## config.mk

```make
export PLATFORM = asap7
export DESIGN_NAME = prog_loader_flat
export DESIGN_NICKNAME = d
export VERILOG_FILES = /design/src/rtl/prog_loader_if.sv /design/src/rtl/prog_loader.sv /design/src/flat_wrapper.sv
export SDC_FILE = /design/constraint.sdc
export NUM_CORES = 1
export LEC_CHECK = 0
export ABC_AREA = 1
export BUFFER_PORTS_ARGS = -buffer_cell BUFx2_ASAP7_75t_R
export CORE_AREA = 1 1 12.9 13.1
export CORNER = BC
export DETAILED_ROUTE_END_ITERATION = 16
export DIE_AREA = 0 0 13.9 14.1
export GPL_ROUTABILITY_DRIVEN = 0
export PLACE_DENSITY_LB_ADDON = 0.25
export RECOVER_POWER = 25
export SLEW_MARGIN = 20
export SYNTH_ARGS = -nofsm -noshare
export SYNTH_HDL_FRONTEND = slang
export SYNTH_SLANG_ARGS = --single-unit
```

## constraint.sdc

```tcl
# times in ps, capacitances in fF
create_clock -name clk -period 210 [get_ports clk]
set_input_delay 21 -clock clk [delete_from_list [all_inputs] [get_ports clk]]
set_output_delay 21 -clock clk [all_outputs]
set_load 1 [all_outputs]
```

## src/rtl/prog_loader_if.sv

```systemverilog
// Byte-stream and instruction-memory write bundle for the program loader.
interface prog_loader_if #(
    parameter int ADDR_W = 8
);
    logic [7:0]        byte_data;
    logic              byte_valid;
    logic              byte_ready;
    logic              imem_we;
    logic [ADDR_W-1:0] imem_addr;
    logic [31:0]       imem_wdata;

    modport master (
        output byte_data, byte_valid,
        input  byte_ready, imem_we, imem_addr, imem_wdata
    );

    modport slave (
        input  byte_data, byte_valid,
        output byte_ready, imem_we, imem_addr, imem_wdata
    );
endinterface

```

## src/rtl/prog_loader.sv

```systemverilog
// Streams a length-prefixed, XOR-checksummed program into instruction
// memory and releases the CPU from reset only after a clean load.
module prog_loader #(
    parameter int ADDR_W = 8
) (
    input  logic           clk,
    input  logic           rst,
    input  logic           load_req,
    prog_loader_if.slave   bus,
    output logic           cpu_rst,
    output logic           done,
    output logic           error
);

    typedef enum logic [2:0] {
        S_LEN0, S_LEN1, S_DATA, S_CSUM, S_DONE, S_ERR
    } state_t;

    localparam logic [16:0]   MAX_N = 17'(1) << ADDR_W;
    localparam logic [ADDR_W:0] ONE = (ADDR_W+1)'(1);

    state_t            state, state_n;
    logic [7:0]        len_lo;
    logic [15:0]       len;
    logic              len_bad;
    logic [ADDR_W:0]   nwords;
    logic [ADDR_W:0]   wcnt;
    logic [ADDR_W:0]   wcnt_inc;
    logic [1:0]        bcnt;
    logic [23:0]       wbuf;
    logic [7:0]        csum;
    logic              accept;
    logic              word_done;

    assign accept   = bus.byte_valid && bus.byte_ready;
    assign len      = {bus.byte_data, len_lo};
    assign len_bad  = {1'b0, len} > MAX_N;
    assign wcnt_inc = wcnt + ONE;

    always_comb begin
        state_n   = state;
        word_done = 1'b0;
        if (load_req) begin
            state_n = S_LEN0;
        end else if (accept) begin
            unique case (state)
                S_LEN0: state_n = S_LEN1;
                S_LEN1: begin
                    if (len_bad)
                        state_n = S_ERR;
                    else if (len == 16'd0)
                        state_n = S_CSUM;
                    else
                        state_n = S_DATA;
                end
                S_DATA: begin
                    if (bcnt == 2'd3) begin
                        word_done = 1'b1;
                        if (wcnt_inc == nwords)
                            state_n = S_CSUM;
                    end
                end
                S_CSUM: begin
                    if (bus.byte_data == csum)
                        state_n = S_DONE;
                    else
                        state_n = S_ERR;
                end
                default: state_n = state;
            endcase
        end
    end

    always_ff @(posedge clk) begin
        if (rst) begin
            state          <= S_LEN0;
            bus.byte_ready <= 1'b1;
            bus.imem_we    <= 1'b0;
            bus.imem_addr  <= '0;
            bus.imem_wdata <= '0;
            cpu_rst        <= 1'b1;
            done           <= 1'b0;
            error          <= 1'b0;
            len_lo         <= '0;
            nwords         <= '0;
            wcnt           <= '0;
            bcnt           <= '0;
            wbuf           <= '0;
            csum           <= '0;
        end else begin
            state          <= state_n;
            bus.byte_ready <= state_n inside {S_LEN0, S_LEN1, S_DATA, S_CSUM};
            cpu_rst        <= state_n != S_DONE;
            done           <= state_n == S_DONE;
            error          <= state_n == S_ERR;
            bus.imem_we    <= word_done;
            if (load_req) begin
                wcnt <= '0;
                bcnt <= '0;
                wbuf <= '0;
                csum <= '0;
            end else if (accept) begin
                if (state == S_LEN0)
                    len_lo <= bus.byte_data;
                if (state == S_LEN1)
                    nwords <= len[ADDR_W:0];
                if (state == S_DATA) begin
                    csum <= csum ^ bus.byte_data;
                    bcnt <= bcnt + 2'd1;
                    wbuf <= {bus.byte_data, wbuf[23:8]};
                end
                // wbuf already holds bytes 0..2 in little-endian order
                if (word_done) begin
                    bus.imem_addr  <= wcnt[ADDR_W-1:0];
                    bus.imem_wdata <= {bus.byte_data, wbuf};
                    wcnt           <= wcnt_inc;
                end
            end
        end
    end

endmodule

```

## src/flat_wrapper.sv

```systemverilog
// flat-port wrapper written by rule: the top's interface ports become plain ports
module prog_loader_flat 
#(
    parameter int ADDR_W = 8
)
  (clk, rst, load_req, cpu_rst, done, error, bus_byte_data, bus_byte_valid, bus_byte_ready, bus_imem_we, bus_imem_addr, bus_imem_wdata);
  prog_loader_if #(.ADDR_W(ADDR_W)) bus_i ();
  input  logic clk;
  input  logic rst;
  input  logic load_req;
  output logic cpu_rst;
  output logic done;
  output logic error;
  input wire logic [$bits(bus_i.byte_data)-1:0] bus_byte_data;
  input wire logic [$bits(bus_i.byte_valid)-1:0] bus_byte_valid;
  output wire logic [$bits(bus_i.byte_ready)-1:0] bus_byte_ready;
  output wire logic [$bits(bus_i.imem_we)-1:0] bus_imem_we;
  output wire logic [$bits(bus_i.imem_addr)-1:0] bus_imem_addr;
  output wire logic [$bits(bus_i.imem_wdata)-1:0] bus_imem_wdata;
  assign bus_i.byte_data = bus_byte_data;
  assign bus_i.byte_valid = bus_byte_valid;
  assign bus_byte_ready = bus_i.byte_ready;
  assign bus_imem_we = bus_i.imem_we;
  assign bus_imem_addr = bus_i.imem_addr;
  assign bus_imem_wdata = bus_i.imem_wdata;
  prog_loader #(.ADDR_W(ADDR_W)) u_core (.clk(clk), .rst(rst), .load_req(load_req), .bus(bus_i), .cpu_rst(cpu_rst), .done(done), .error(error));
endmodule
```

## asap7_excerpts/config.mk

```make
# Excerpt of asap7/config.mk
# The design's config.mk overrides what is set with ?=.
export DONT_USE_CELLS          = *x1p*_ASAP7* *xp*_ASAP7*
export DONT_USE_CELLS          += SDF* ICG*
export MIN_ROUTING_LAYER       ?= M2
export MIN_CLK_ROUTING_LAYER   ?= M4
export MAX_ROUTING_LAYER       ?= M7
```

## asap7_excerpts/tech.lef

```lef
# Excerpt of asap7/lef/asap7_tech_1x_201209.lef
LAYER M2
  TYPE ROUTING ;
  DIRECTION HORIZONTAL ;
  WIDTH 0.018 ;
  PITCH 0.045 0.036 ;
END M2
LAYER M3
  TYPE ROUTING ;
  DIRECTION VERTICAL ;
  PITCH 0.036 ;
  WIDTH 0.018 ;
END M3
LAYER M4
  TYPE ROUTING ;
  DIRECTION HORIZONTAL ;
  PITCH 0.048 ;
  WIDTH 0.024 ;
END M4
LAYER M5
  TYPE ROUTING ;
  DIRECTION VERTICAL ;
  PITCH 0.048 ;
  WIDTH 0.024 ;
END M5
LAYER M6
  TYPE ROUTING ;
  DIRECTION HORIZONTAL ;
  PITCH 0.064 ;
  WIDTH 0.032 ;
END M6
LAYER M7
  TYPE ROUTING ;
  DIRECTION VERTICAL ;
  PITCH 0.064 ;
  WIDTH 0.032 ;
  TYPE ROUTING ;
  DIRECTION VERTICAL ;
END M7
# Excerpt of asap7/lef/asap7sc7p5t_28_R_1x_220121a.lef
SITE asap7sc7p5t
  CLASS CORE ;
  SIZE 0.054 BY 0.270 ;
END asap7sc7p5t
```

## asap7_excerpts/setRC.tcl

```tcl
# Excerpt of asap7/setRC.tcl
# Resistance in kohm and capacitance in fF, per um of wire. Final timing uses extracted values instead.
set_layer_rc -layer M2 -resistance 4.62311E-02 -capacitance 1.84542E-01
set_layer_rc -layer M3 -resistance 3.63251E-02 -capacitance 1.53955E-01
set_layer_rc -layer M4 -resistance 2.03083E-02 -capacitance 1.89434E-01
set_layer_rc -layer M5 -resistance 1.93005E-02 -capacitance 1.71593E-01
set_layer_rc -layer M6 -resistance 1.18619E-02 -capacitance 1.76146E-01
set_layer_rc -layer M7 -resistance 1.25311E-02 -capacitance 1.47030E-01
set_wire_rc -signal -resistance 3.23151E-02 -capacitance 1.73323E-01
set_wire_rc -clock -resistance 5.13971E-02 -capacitance 1.44549E-01
```

## asap7_excerpts/cells.lib

```liberty
/* An excerpt, not the whole library; the values are those that the flow read. It holds, for a
   selection of cell families, the type with the most total area after synthesis of run 1. It also
   covers part of the worst setup path after synthesis of run 1. Some of that path's arcs have their
   delay table, in full. All files have the units and conditions of the first. Everything else is
   left out. */
/* asap7/lib/NLDM/asap7sc7p5t_AO_RVT_FF_nldm_211120.lib.gz */
library (asap7sc7p5t_AO_RVT_FF_nldm_211120) {
  delay_model : table_lookup;
  capacitive_load_unit (1,ff);
  leakage_power_unit : "1pW";
  time_unit : "1ps";
  voltage_unit : "1V";
  nom_temperature : 0;
  nom_voltage : 0.77;
  operating_conditions (PVT_0P77V_0C) {
    process : 1;
    temperature : 0;
    voltage : 0.77;
  }
  cell (AOI21x1_ASAP7_75t_R) {
    area : 0.11664;
    leakage_power () {
      value : 80.7926;
    }
    pin (Y) {
      direction : output;
      function : "(!A1 * !B) + (!A2 * !B)";
    }
    pin (A1) {
      direction : input;
      capacitance : 1.23979;
    }
    pin (A2) {
      direction : input;
      capacitance : 1.08977;
    }
    pin (B) {
      direction : input;
      capacitance : 1.24162;
    }
  }
}
/* asap7/lib/NLDM/asap7sc7p5t_INVBUF_RVT_FF_nldm_220122.lib.gz */
library (asap7sc7p5t_INVBUF_RVT_FF_nldm_211120) {
  lu_table_template (delay_template_7x7_x1) {
    variable_1 : input_net_transition;
    variable_2 : total_output_net_capacitance;
  }
  cell (INVx1_ASAP7_75t_R) {
    area : 0.04374;
    leakage_power () {
      value : 32.6162;
    }
    pin (Y) {
      direction : output;
      function : "!A";
    }
    pin (A) {
      direction : input;
      capacitance : 0.683716;
    }
  }
  cell (INVx2_ASAP7_75t_R) {
    area : 0.05832;
    pin (Y) {
      direction : output;
      function : "!A";
      timing () {
        related_pin : "A";
        timing_sense : negative_unate;
        timing_type : combinational;
        cell_fall (delay_template_7x7_x1) {
          index_1 ("5, 10, 20, 40, 80, 160, 320");
          index_2 ("1.44, 2.88, 5.76, 11.52, 23.04, 46.08, 92.16");
          values ( \
            "4.47426, 6.20442, 9.5891, 16.3103, 29.6125, 56.3383, 109.688", \
            "5.5889, 7.70026, 11.1566, 17.8942, 31.1912, 57.9566, 111.218", \
            "7.02784, 9.84565, 14.151, 21.0103, 34.3626, 60.9401, 114.352", \
            "8.81972, 12.6278, 18.3764, 26.9845, 40.8532, 67.3162, 120.692", \
            "10.8972, 15.9492, 23.5895, 35.3561, 52.8341, 80.2448, 133.61", \
            "13.0908, 19.7824, 30.0078, 45.5245, 69.041, 104.484, 160.105", \
            "14.6247, 23.7224, 37.5652, 58.4144, 90.0868, 136.842, 207.862" \
          );
        }
      }
    }
    pin (A) {
      direction : input;
      capacitance : 1.32045;
    }
  }
}
/* asap7/lib/NLDM/asap7sc7p5t_OA_RVT_FF_nldm_211120.lib.gz */
library (asap7sc7p5t_OA_RVT_FF_nldm_211120) {
  cell (OA21x2_ASAP7_75t_R) {
    area : 0.10206;
    leakage_power () {
      value : 118.393;
    }
    pin (Y) {
      direction : output;
      function : "(A1 * B) + (A2 * B)";
    }
    pin (A1) {
      direction : input;
      capacitance : 0.618357;
    }
    pin (A2) {
      direction : input;
      capacitance : 0.64849;
    }
    pin (B) {
      direction : input;
      capacitance : 0.636321;
    }
  }
}
/* asap7/lib/NLDM/asap7sc7p5t_SIMPLE_RVT_FF_nldm_211120.lib.gz */
library (asap7sc7p5t_SIMPLE_RVT_FF_nldm_250407) {
  lu_table_template (delay_template_7x7) {
    variable_1 : input_net_transition;
    variable_2 : total_output_net_capacitance;
  }
  cell (NAND2x1_ASAP7_75t_R) {
    area : 0.08748;
    cell_leakage_power : 73.0228;
    leakage_power () {
      value : 73.0228;
    }
    pin (Y) {
      direction : output;
      function : "(!A) + (!B)";
    }
    pin (A) {
      direction : input;
      capacitance : 1.07898;
    }
    pin (B) {
      direction : input;
      capacitance : 1.08055;
    }
  }
  cell (NAND2x2_ASAP7_75t_R) {
    area : 0.1458;
    pin (Y) {
      direction : output;
      function : "(!A) + (!B)";
      timing () {
        related_pin : "B";
        timing_sense : negative_unate;
        timing_type : combinational;
        cell_rise (delay_template_7x7) {
          index_1 ("5, 10, 20, 40, 80, 160, 320");
          index_2 ("1.44, 2.88, 5.76, 11.52, 23.04, 46.08, 92.16");
          values ( \
            "6.34255, 8.44249, 12.4331, 20.1678, 35.4578, 65.9191, 126.773", \
            "7.92297, 10.0419, 14.0515, 21.8378, 37.182, 67.673, 128.519", \
            "10.1703, 12.9648, 17.418, 25.23, 40.6147, 71.1516, 132.055", \
            "13.4707, 17.103, 22.9483, 32.1045, 47.5638, 78.1597, 139.102", \
            "18.4065, 23.1983, 30.8732, 42.9056, 61.3501, 92.3147, 153.208", \
            "26.0384, 32.2279, 42.4121, 58.3301, 82.613, 119.963, 181.664", \
            "38.362, 46.5426, 59.8287, 80.7345, 113.105, 162.384, 237.035" \
          );
        }
      }
    }
    pin (A) {
      direction : input;
      capacitance : 2.09909;
    }
    pin (B) {
      direction : input;
      capacitance : 2.22176;
    }
  }
  cell (NOR3x1_ASAP7_75t_R) {
    area : 0.16038;
    pin (Y) {
      direction : output;
      function : "(!A * !B * !C)";
      timing () {
        related_pin : "A";
        timing_sense : negative_unate;
        timing_type : combinational;
        cell_fall (delay_template_7x7) {
          index_1 ("5, 10, 20, 40, 80, 160, 320");
          index_2 ("0.72, 1.44, 2.88, 5.76, 11.52, 23.04, 46.08");
          values ( \
            "6.64539, 8.54189, 12.102, 18.9359, 32.3683, 59.0519, 112.396", \
            "8.08031, 9.97993, 13.5747, 20.4699, 33.9674, 60.7125, 114.046", \
            "9.96783, 12.4951, 16.6124, 23.555, 37.1067, 63.9115, 117.284", \
            "12.5634, 15.8204, 21.1635, 29.624, 43.4832, 70.3211, 123.754", \
            "16.1523, 20.3551, 27.2455, 38.3558, 55.5617, 83.2563, 136.694", \
            "21.3003, 26.7882, 35.8164, 50.3136, 72.8311, 107.379, 162.692", \
            "28.6652, 35.8635, 47.7499, 66.5105, 96.0419, 141.553, 210.982" \
          );
        }
      }
    }
    pin (A) {
      direction : input;
      capacitance : 1.43523;
    }
    pin (B) {
      direction : input;
      capacitance : 1.39649;
    }
    pin (C) {
      direction : input;
      capacitance : 1.3572;
    }
  }
}
/* asap7/lib/NLDM/asap7sc7p5t_SEQ_RVT_FF_nldm_220123.lib */
library (asap7sc7p5t_SEQ_RVT_FF_nldm_220123) {
  cell (DFFHQNx1_ASAP7_75t_R) {
    area : 0.2916;
    leakage_power () {
      value : 150.698;
    }
    pin (QN) {
      direction : output;
      function : "IQN";
    }
    pin (CLK) {
      direction : input;
      capacitance : 0.52201;
    }
    pin (D) {
      direction : input;
      capacitance : 0.62135;
    }
    ff (IQN,IQNN) {
      clocked_on : "CLK";
      next_state : "!D";
    }
  }
}
```

* After elaboration in Yosys (flattened, before gate mapping)
Index checks and enable logic that the tools add are counted.
** Word-level totals
- Output and inout bits :: 45
- Register bits :: 108
- Word-level logic and storage cells :: 54
** Cells by class
- Multiplexer cells :: 12
- Order comparisons :: 1
- Reductions and logical operators :: 11
- Add/subtract/negate cells :: 2
- Eq/ne operators :: 12
- Bitwise gates (word level) :: 2
** Operators by type and width (count)
- $gt 16x9->1 const B :: 1
- $logic_not 16->1 :: 1
- $mux 3 :: 5
- $eq 3x2->1 const B :: 4
- $pmux 3 s4 :: 1
- $add 9x1->9 const B :: 1
- $eq 9x9->1 :: 1
- $reduce_and 3->1 :: 3
- $eq 8x8->1 :: 1
- $xor 8x8->8 :: 1
- $eq 3x1->1 const B :: 2
- $eq 3x3->1 const B :: 2
- $logic_not 3->1 :: 2
- $mux 1 :: 6
- $reduce_and 2->1 :: 2
- $reduce_bool 4->1 :: 1
- $ne 3x3->1 const B :: 1
- $add 2x1->2 const B :: 1
- $eq 2x2->1 const B :: 1
- $reduce_or 2->1 :: 1
- $logic_and 1x1->1 :: 1
- $not 1->1 :: 1

* Longest topological paths before layout
Gate-level depths: netlist of run 1.
- Word-level depth :: 9
- Mapped depth :: 12
- Depth with buffers taken out :: 12

* Worst setup path after synthesis of run 1
Ideal clock, no wire load.
- Path kind :: register to register
- From :: reg u_core.wcnt[3]
- To :: reg u_core.error
- Cell stages (with the launch flop) :: 10
- Library setup time :: 12.4 ps
- Arrival :: 201.9 ps
- Path slack :: -4.3 ps
- Required time :: 197.6 ps
- Path through :: DFFHQNx1 INVx2 NAND3x1 NOR2x2 NAND2x2 NAND2x1 AOI21x1 NOR3x1 AOI21x1 NOR3x1
** On the way
- Word-level cells in the longest chain between the ends :: 8
** RTL lines
- from (decl) :: line prog_loader.sv:27 : logic [ADDR_W:0] wcnt;
- from (signal assigned) :: line prog_loader.sv:116 : wcnt <= wcnt_inc;
- $add 9x1->9 :: line prog_loader.sv:38 : assign wcnt_inc = wcnt + ONE;
- $eq 9x9->1 :: line prog_loader.sv:59 : if (wcnt_inc == nwords)
- $mux 3 :: line prog_loader.sv:59
- $mux 3 :: line prog_loader.sv:57 : if (bcnt == 2'd3) begin
- $pmux 3 s4 :: line prog_loader.sv:46 : unique case (state)
- $mux 3 :: line prog_loader.sv:45 : end else if (accept) begin
- $mux 3 :: line prog_loader.sv:43 : if (load_req) begin
- $eq 3x3->1 :: line prog_loader.sv:95 : error <= state_n == S_ERR;
- to (signal assigned) :: line prog_loader.sv:83 : error <= 1'b0;
- to (signal assigned) :: line prog_loader.sv:95
- to (decl) :: line prog_loader.sv:12 : output logic error
Every way passes these cells.
A chain may end at the register's enable or synchronous reset.

* Worst setup path after layout of run 1
- From :: reg u_core.wcnt[1]
- To :: reg u_core.cpu_rst
** On the way
- Word-level cells in the longest chain between the ends :: 8
** RTL lines
- $add 9x1->9 :: line prog_loader.sv:38
- $eq 9x9->1 :: line prog_loader.sv:59
- $mux 3 :: line prog_loader.sv:59
- $mux 3 :: line prog_loader.sv:57
- $pmux 3 s4 :: line prog_loader.sv:46
- $mux 3 :: line prog_loader.sv:45
- $mux 3 :: line prog_loader.sv:43
- $ne 3x3->1 :: line prog_loader.sv:93 : cpu_rst <= state_n != S_DONE;
- to (signal assigned) :: line prog_loader.sv:81 : cpu_rst <= 1'b1;
- to (signal assigned) :: line prog_loader.sv:93
- to (decl) :: line prog_loader.sv:10 : output logic cpu_rst,
Every way passes these cells.

* Cells and area after synthesis of run 1, for the excerpt's cell types
** Cells by type
- DFFHQNx1 :: count 108, area of all instances 31.493 µm²
- OA21x2 :: count 129, area of all instances 13.166 µm²
- INVx1 :: count 107, area of all instances 4.680 µm²
- NAND2x1 :: count 37, area of all instances 3.237 µm²
- AOI21x1 :: count 26, area of all instances 3.033 µm²
- NOR3x1 :: count 5, area of all instances 0.802 µm²
- NAND2x2 :: count 4, area of all instances 0.583 µm²
- INVx2 :: count 2, area of all instances 0.117 µm²
- other types (18) :: count 152, area of all instances 16.184 µm²
- all cells :: count 570, area of all instances 73.294 µm²

* Slew, load and delay along the worst setup path after synthesis of run 1
Ideal clock, no wire load.
** Start of the path
- Path kind :: register to register
- Launch clock arrival :: 0.0 ps
** Arcs
- DFFHQNx1 :: arc CLK->QN, edges rise->rise, input transition 0.0 ps, output load 5.84 fF, arc delay 50.3 ps, output arrival 50.3 ps
- INVx2 :: arc A->Y, edges rise->fall, input transition 42.4 ps, output load 8.24 fF, arc delay 22.5 ps, output arrival 72.8 ps
- NAND3x1 :: arc B->Y, edges fall->rise, input transition 28.8 ps, output load 4.38 fF, arc delay 27.2 ps, output arrival 100.0 ps
- NOR2x2 :: arc B->Y, edges rise->fall, input transition 38.4 ps, output load 6.14 fF, arc delay 20.4 ps, output arrival 120.3 ps
- NAND2x2 :: arc B->Y, edges fall->rise, input transition 24.6 ps, output load 2.79 fF, arc delay 13.7 ps, output arrival 134.0 ps
- NAND2x1 :: arc B->Y, edges rise->fall, input transition 17.5 ps, output load 2.17 fF, arc delay 11.3 ps, output arrival 145.4 ps
- AOI21x1 :: arc A2->Y, edges fall->rise, input transition 15.6 ps, output load 2.03 fF, arc delay 13.4 ps, output arrival 158.8 ps
- NOR3x1 :: arc B->Y, edges rise->fall, input transition 21.0 ps, output load 1.24 fF, arc delay 14.2 ps, output arrival 173.0 ps
- AOI21x1 :: arc A1->Y, edges fall->rise, input transition 16.9 ps, output load 3.95 fF, arc delay 18.2 ps, output arrival 191.2 ps
- NOR3x1 :: arc A->Y, edges rise->fall, input transition 28.6 ps, output load 0.62 fF, arc delay 10.7 ps, output arrival 201.9 ps
** At the end point
- Arrival :: 201.9 ps
- Required time :: 197.6 ps
- Path slack :: -4.3 ps

==> flow_summary.toml, run 1 <==
[placement]
dp_slack_ps = 4.06
portBuffers = 56
post-dp-hpwl_um = 893

[clock_tree]
ctsRootBufferMaster = "BUFx4"
htree_levels = 3
clk_pin_slew_ps = 24
cts_tree = "done"
clock-sinks = 108
numCtsBuffers = 9
clock_latency_ps = 51
clock_path_buffers = 2

[timing]
worst_slew_pin_slew_ps = 109
hold_viol = 0
finalSetupViolCount = 0
rsz0062_at_grt = "true"
relSlewSlack_pct = 65.9
worst_slack_ps = 6.89
fmax_mhz = 4920
finClkSkew_ps = 3.47
drv_slew = 0
whs_ps = 1.67
final.setup.tns_ps = 0
fin_crit_sh_pct = 96.7
final.min_clock_period_ps = 203

[worst_hold_path]
hold_path.class = "primary input to register"
worstHoldStart = "bus_byte_data[4]"
hold_depth = 3
min_to = "u_core.bus.imem_wdata[28]$_SDFFE_PP0P_"

[pwr]
p_int_mw = 1.11
share_comb_of_total_power_pct = 6.0
p_switching_uw = 326
total_leakage_power_nw = 61.2
cellPowerDensity_nw_per_um2 = 17100
peakVddDrop_mv = 5.51
seq_power_share_pct = 54.6
p_clk_share_pct = 39.5
switching_share_pct = 22.7

[synthesis]
synth_cells = 570
yosysTopAreaCell = "DFFHQNx1"
syn_area_um2 = 73.3
synth-main-ff-cell = "DFFHQNx1"
ys_seq_elements = 108
avgSynthCellArea_um2 = 0.129
synthDistinctLibCells = 26
synth_common_cells = "OA21x2, DFFHQNx1, INVx1, NAND2x1, BUFx2"
synth.area.top_cells = "DFFHQNx1, OA21x2, INVx1, NAND2x1, AOI21x1"
yosysTopAreaCellShare_pct = 43.0
synth_most_common_cell = "OA21x2"
yosys_warnings = 1
synth_fp_nets = 582
synth-seq-area-share_pct = 43.0
async_reset_ff_share_pct = 0

[floorplan]
core_area_um2 = 140
num_rows = 44
fp.dieH_um = 14.1
fp.dieW_um = 13.9
start_util_pct = 52.2
io_pins = 57
die_area_um2 = 196

[setup_path]
cp.arrival_ps = 244
cp_num_buf_inv = 1
r2r-end = "u_core.cpu_rst$_SDFF_PP1_"
crit_path_max_incr_delay_ps = 51
crit_path_cell_trace = "BUFx3 > NOR3x1 > XOR2x2 > XOR2x2 > OAI21x1 > NOR2x1 > AOI21x1 > OAI21x1"
path_class = "register to register"
crit_required_ps = 251
crit_path_end_kind = "register"
cp_top_family = "XOR/XNOR gates"
r2r_cells = 8
cp-start-kind = "register"
worstPathMaxFanout = 4
r2r-start = "u_core.wcnt[1]$_SDFFE_PP0P_"
reg2reg_slack_ps = 7
slowest_stage = "DFFHQNx2"
startpoint = "u_core.wcnt[1]$_SDFFE_PP0P_"

[final_layout]
area_delta_synth_final_pct = 14.7
n_fill_cell = 758
multi_input_area_um2 = 34.5
drive_gt1_share_pct = 46.1
diodes = 0
layout.nets = 664
seq_area_um2 = 31.5

[grt]
grt_pass1_vias = 4597
grt_start_max_net_pins = 37
grt_pass1_wl_um = 2090
track_usage_pct = 8.31
gr-total-overflow = 0

[routing]
drt_iter0_markers = 86
wl_per_cell_um = 1.70
dr_total_vias = 4882
drt-total-wl_um = 1270
vias_per_cell = 6.55
ant_nets = 0
firstDrtPassIters = 2
drc = 0

[run_status]
outcome = "finished clean"

[job]
drv_cap = 0
metal layers:
layer / vias to the layer above / GRT usage (%) / wire, um
M6: 0 / 0 / 0
M4: 35 / 2.67 / 90
M7: - / 0 / 0
M3: 202 / 16.5 / 620
M2: 2650 / 18.8 / 524
M5: 0 / 2.61 / 33
M1: 1995 / - / -
registers in the layout (all words and copies together), names as in the netlist, 2 cells and up:
| register | cells |
|---|---|
| u_core.len_lo | 8 |
| u_core.csum | 8 |
| u_core.wbuf | 24 |
| u_core.wcnt | 9 |
| u_core.state | 3 |
| u_core.nwords | 9 |
| u_core.bus.imem_wdata | 32 |
| u_core.bus.imem_addr | 8 |
| u_core.bcnt | 2 |
final cells by class:
type	instances	share of cell area (%)
inverter	110	5.81
timing repair buffer	102	9.66
clock inverter	1	0.173
sequential	108	37.5
multi-input combinational	321	41.1
clock buffer	15	2.77
tap	88	3.05
power by group through the flow:
stage | Clock [mW] | Sequential (mW) | Combinational (mW)
after floorplan | 0 | 0.817 | 0.0634
after global placement | 0 | 0.818 | 0.0791
after detailed placement | 0 | 0.818 | 0.0798
after CTS | 0.570 | 0.785 | 0.0844
after global routing | 0.592 | 0.786 | 0.0903
final | 0.568 | 0.786 | 0.0857
worst max-delay path by stage:
stage,endpoint,cells after the start,slack [ps]
floorplan,u_core.error$_SDFF_PP0_,9,2
global placement,u_core.error$_SDFF_PP0_,10,6
detailed placement,u_core.error$_SDFF_PP0_,10,4
CTS,u_core.cpu_rst$_SDFF_PP1_,8,6
global route,u_core.cpu_rst$_SDFF_PP1_,11,-4
finish,u_core.cpu_rst$_SDFF_PP1_,8,7
worst reg2reg max path, stage by stage, from the launching register on:
cell and delay [ps]:
DFFHQNx2 51, BUFx3 19, NOR3x1 20, XOR2x2 31
XOR2x2 25, OAI21x1 10, NOR2x1 11, AOI21x1 14
OAI21x1 12
through the flow:
| stage | total power [mW] | cells | cell area [um2] | util [%] |
|---|---|---|---|---|
| after floorplan | 0.880 | 570 | 73.3 | - |
| after global placement | 0.897 | 710 | 80.2 | 57.1 |
| after detailed placement | 0.897 | 710 | 80.2 | 57.1 |
| after CTS | 1.44 | 737 | 83.4 | 59.4 |
| after global routing | 1.47 | 745 | 84.1 | 59.9 |
| final | 1.44 | 745 | 84.1 | 59.9 |
cell families after synthesis:
family	count (synthesis)	share of synthesized area [%]
AO/OA/AOI/OAI	209	29.8
AND/OR/NAND/NOR	94	13.3
buffers and inverters	141	9.93
flip-flops	108	43.0
XOR/XNOR	18	3.96
cells in the final DEF (no fill, tap or decap), types with 11 or more instances in the layout:
| cell | Yosys | routed |
|---|---|---|
| XOR2x2 | 16 | 16 |
| OA21x2 | 129 | 129 |
| DFFHQNx1 | 108 | 106 |
| OAI21x1 | 11 | 11 |
| BUFx2 | 28 | 72 |
| BUFx3 | 1 | 27 |
| NAND2x1 | 37 | 37 |
| OA211x2 | 21 | 21 |
| AO21x1 | 22 | 22 |
| NOR2x1 | 17 | 17 |
| AOI21x1 | 26 | 26 |
| INVx1 | 107 | 107 |
timing repair:
item | 4_1_cts | 5_1_grt
hold buffers | 11 | 4
gates resized for setup | 0 | 1
setup endpoints to repair | 0 | 4
hold endpoints to repair | 31 | 5
setup buffers | 0 | 4
Power figures use the tool's default switching activity.
==> inputs of run 2 (changes only) <==
Settings changed: CELL_PAD_IN_SITES_DETAIL_PLACEMENT set to 1, CELL_PAD_IN_SITES_GLOBAL_PLACEMENT set to 1, CORE_AREA 1 1 12.9 13.1 to 1 1 14.4 14.6, DIE_AREA 0 0 13.9 14.1 to 0 0 15.4 15.6.
==> run 2 against run 1 <==
  * Utilization fell by 13 points
  * Register-to-register slack barely moved
  * Clock skew rose by 1.3 ps
  * Clock power fell by 12%
  * Critical path type unchanged
  * Highest routed layer unchanged
==> flow_summary.toml, run 2 (synthesis results as in run 1) <==
[run_status]
outcome = "finished clean"

[floorplan]
fp.dieH_um = 15.6
num_rows = 50
core_area_um2 = 180
fp.dieW_um = 15.4
start_util_pct = 40.7
die_area_um2 = 240
io_pins = 57

[routing]
drt-total-wl_um = 1400
dr_total_vias = 4778
wl_per_cell_um = 1.86
firstDrtPassIters = 3
drt_iter0_markers = 66
drc = 0
ant_nets = 0
vias_per_cell = 6.35

[clock_tree]
clock-sinks = 108
clock_latency_ps = 51
numCtsBuffers = 9
cts_tree = "done"
htree_levels = 3
clock_path_buffers = 2
clk_pin_slew_ps = 26
ctsRootBufferMaster = "BUFx4"

[timing]
relSlewSlack_pct = 66.0
finClkSkew_ps = 4.73
worst_slew_pin_slew_ps = 109
hold_viol = 0
worst_slack_ps = 5.41
final.setup.tns_ps = 0
finalSetupViolCount = 0
rsz0062_at_grt = "true"
drv_slew = 0
fin_crit_sh_pct = 97.4
fmax_mhz = 4890
final.min_clock_period_ps = 205

[final_layout]
area_delta_synth_final_pct = 14.8
drive_gt1_share_pct = 46.0
layout.nets = 659
diodes = 0
top_register = "u_core.bus.imem_wdata"
reg.largest.list = "u_core.bus.imem_wdata x32, u_core.wbuf x24"
finish.utilization_pct = 46.7
final_common_cell = "OA21x2"
final_design_area_no_fill_um2 = 84.1
final_cell_mix = "OA21x2, INVx1, DFFHQNx1, BUFx2, NAND2x1"
largest_reg_flops = 32

[placement]
dpl_cell_area_um2 = 80.2
portBuffers = 56
post-dp-hpwl_um = 1010
dp_slack_ps = -0.441

[job]
drv_cap = 0

[worst_hold_path]
worstHoldStart = "rst"
hold_path.class = "primary input to register"
hold_depth = 4

[setup_path]
r2r_cells = 10
path_class = "register to register"
worstPathMaxFanout = 3
r2r-start = "u_core.wcnt[0]$_SDFFE_PP0P_"
crit_required_ps = 250
crit_path_end_kind = "register"
cp.arrival_ps = 245
cp-start-kind = "register"
startpoint = "u_core.wcnt[0]$_SDFFE_PP0P_"

[grt]
grt_start_max_net_pins = 38
grt_pass1_wl_um = 2300
gr-total-overflow = 0
grt_pass1_vias = 4750
track_usage_pct = 7.31

[pwr]
total_leakage_power_nw = 60.0
peakVddDrop_mv = 5.13
finalPower_mw = 1.37
cellPowerDensity_nw_per_um2 = 16300
## run 2: cell count changes in the layout (fill, tap and decap cells not counted), sizes merged
| cell | delta |
|---|---|
| BUF | -9 |
| CKINVDC | +2 |
| INV | +2 |
## run 2: layer usage
metal	routed length (um)	part of all wire (%)	global-route usage [%]
M7	0	0	0
M5	36	2.6	2.32
M6	0	0	0
M3	678	48	14.6
M4	63	4.5	1.93
M2	619	44	16.7
## run 2: through the flow
| stage | std cells | hold WS [ps] |
|---|---|---|
| after floorplan | 570 | 19.0 |
| after global placement | 718 | 35.3 |
| after detailed placement | 718 | 35.8 |
| after CTS | 747 | 0.507 |
| after global routing | 752 | 0.195 |
| final | 752 | 2.13 |
## run 2: power by group
group	leakage (nW)	switching [mW]	internal (mW)
sequential	17.9	0.00731	0.779
combinational	40.4	0.0480	0.0384
clock	1.72	0.294	0.203
## run 2: critical path, stage by stage, from the launching register on
cell and delay, ps:
DFFHQNx1 47, BUFx3 21, XOR2x2 26, XNOR2x2 25
NOR2x1 9, NAND2x1 10, NOR2x1 10, NAND2x1 8
NOR2x1 9, AOI21x1 15, OAI21x1 12
## run 2: final timing paths
kind	slack [ps]	endpoint
worst min-delay path	2	u_core.state[0]$_SDFF_PP0_
worst max register to register	5	u_core.cpu_rst$_SDFF_PP1_
worst min register to register	39	u_core.csum[1]$_SDFFE_PP0P_
worst max-delay path	5	u_core.cpu_rst$_SDFF_PP1_
## run 2: final cells by class
type	instances	area, um2
Fill cell	1222	95.9
Multi-Input combinational cell	321	34.7
Sequential cell	108	31.5
Timing Repair Buffer	97	7.70
Inverter	110	4.88
Tap cell	100	2.92
Clock buffer	11	1.47
Clock inverter	5	0.962
## run 2: timing repair
action                                 CTS  global route
setup buffers                            0             4
setup endpoints to repair                0             4
endpoints found under the hold margin   31             1
gates resized for setup                  0             3
hold buffers                            13             1
==> inputs of run 3 (changes only) <==
Settings changed: PLACE_DENSITY set to 0.82, PLACE_DENSITY_LB_ADDON 0.25 to not set.
==> run 3 against run 2 <==
  * Sequential share of layout area up 0.15 points
  * Count of clock-buffer cells in the layout up 2
  * Fmax down 0.26%
  * Critical path type unchanged
  * Sequential cell count unchanged
  * Clock skew down 0.93 ps
  * Worst hold slack better by 0.22 ps
  * Global-route usage about the same
  * Clock power about the same
  * Register-to-register slack about the same
  * Critical endpoint unchanged
  * Via count up 1.1%
==> flow_summary.toml, run 3 (synthesis results as in run 1) <==
[setup_path]
crit_path_end_kind = "register"
path_class = "register to register"
crit_path_max_incr_delay_ps = 48
reg2reg_slack_ps = 5
cp_top_family = "XOR/XNOR gates"
slowest_stage = "DFFHQNx1"
crit_required_ps = 249
path_common_cell = "NOR2x1"
cp-start-kind = "register"
cp.arrival_ps = 244
cp_num_buf_inv = 1
crit_path_cell_trace = "BUFx6f > XOR2x2 > XNOR2x2 > NOR2x1 > NAND2x1 > NOR2x1 > NAND2x1 > NOR2x1 > AOI21x1 > OAI21x1"
worstPathMaxFanout = 3

[timing]
fmax_mhz = 4880
worst_slack_ps = 4.88
finClkSkew_ps = 3.81
rsz0062_at_grt = "true"
relSlewSlack_pct = 65.6
drv_slew = 0
fin_crit_sh_pct = 97.7
final.setup.tns_ps = 0
worst_slew_pin_slew_ps = 110
hold_viol = 0
finalSetupViolCount = 0
final.min_clock_period_ps = 205

[grt]
track_usage_pct = 7.35
grt_pass1_vias = 4738
grt_pass1_wl_um = 2320
grt_use_m2_pct = 16.6
gr-total-overflow = 0
grt_util_m3_pct = 15.3
use_m4_pct = 1.51
grt_start_max_net_pins = 39
grt.busiest_layer = "M2"

[routing]
firstDrtPassIters = 4
ant_nets = 0
vias_per_cell = 6.46
drt-total-wl_um = 1420
wl_per_cell_um = 1.90
drt_iter0_markers = 100
drc = 0
dr_total_vias = 4829

[clock_tree]
clock_latency_ps = 51
clock_path_buffers = 2
htree_levels = 3
ctsRootBufferMaster = "BUFx4"
numCtsBuffers = 9
clock-sinks = 108
clk_pin_slew_ps = 23
cts_tree = "done"

[pwr]
total_leakage_power_nw = 60.0
finalPower_mw = 1.37
cellPowerDensity_nw_per_um2 = 16300
peakVddDrop_mv = 4.51

[final_layout]
drive_gt1_share_pct = 45.5
seq_area_um2 = 31.5
layout.nets = 655
area_delta_synth_final_pct = 14.3
diodes = 0
finish.utilization_pct = 46.5
reg.largest.list = "u_core.bus.imem_wdata x32, u_core.wbuf x24"
multi_input_area_um2 = 34.7
top_register = "u_core.bus.imem_wdata"
largest_reg_flops = 32
fin_cells = 748
final_cell_mix = "OA21x2, INVx1, DFFHQNx1, BUFx2, NAND2x1"
final_common_cell = "OA21x2"
n_fill_cell = 1164

[floorplan]
num_rows = 50
fp.dieW_um = 15.4
fp.dieH_um = 15.6
core_area_um2 = 180
start_util_pct = 40.7
io_pins = 57
die_area_um2 = 240

[placement]
portBuffers = 56
post-dp-hpwl_um = 1010
placed_cells = 717
dp_slack_ps = 1.38

[run_status]
outcome = "finished clean"

[worst_hold_path]
hold_path.class = "primary input to register"

[job]
drv_cap = 0
==> run 3: worst min-delay path, stage by stage <==
cell and delay (ps):
BUFx2 10, BUFx2 17, OA21x2 18
==> run 3: through the flow <==
step	hold slack [ps]	area, um2
6_report	2.35	83.8
5_1_grt	1.24	83.8
4_1_cts	1.58	83.2
3_5_place_dp	36.4	80.1
3_3_place_gp	35.7	80.1
2_1_floorplan	19.0	73.3
==> run 3: layout make-up <==
type / instances / share of cell area, %
Timing Repair Buffer: 93 / 8.96
Clock buffer: 13 / 2.12
Inverter: 110 / 5.83
Sequential cell: 108 / 37.6
Multi-Input combinational cell: 321 / 41.4
Clock inverter: 3 / 0.592
Tap cell: 100 / 3.48
==> run 3: power breakdown <==
part	total [mW]	switching, mW	internal [mW]
Clock	0.498	0.270	0.227
Sequential	0.786	0.00740	0.778
Combinational	0.0851	0.0478	0.0372
Total	1.37	0.326	1.04
==> run 3: path summary, 6_finish.rpt <==
check | start | end | cells past startpoint
setup / recovery | u_core.wcnt[0]$_SDFFE_PP0P_ | u_core.cpu_rst$_SDFF_PP1_ | 10
hold / removal | bus_byte_data[5] | u_core.bus.imem_wdata[29]$_SDFFE_PP0P_ | 3
setup reg to reg | u_core.wcnt[0]$_SDFFE_PP0P_ | u_core.cpu_rst$_SDFF_PP1_ | 10
hold reg to reg | u_core.csum[3]$_SDFFE_PP0P_ | u_core.csum[3]$_SDFFE_PP0P_ | 1
==> run 3: repair_timing <==
item,4_1_cts,5_1_grt
endpoints found under the setup margin,0,4
setup buffers,0,4
gates resized for setup,0,3
hold buffers,11,0
hold endpoints to repair,30,0
==> run 3: metal layers <==
metal,routed length (um),up-vias
M1,-,1976
M2,607,2671
M3,702,149
M4,77,33
M5,33,0
M6,0,0
M7,0,-
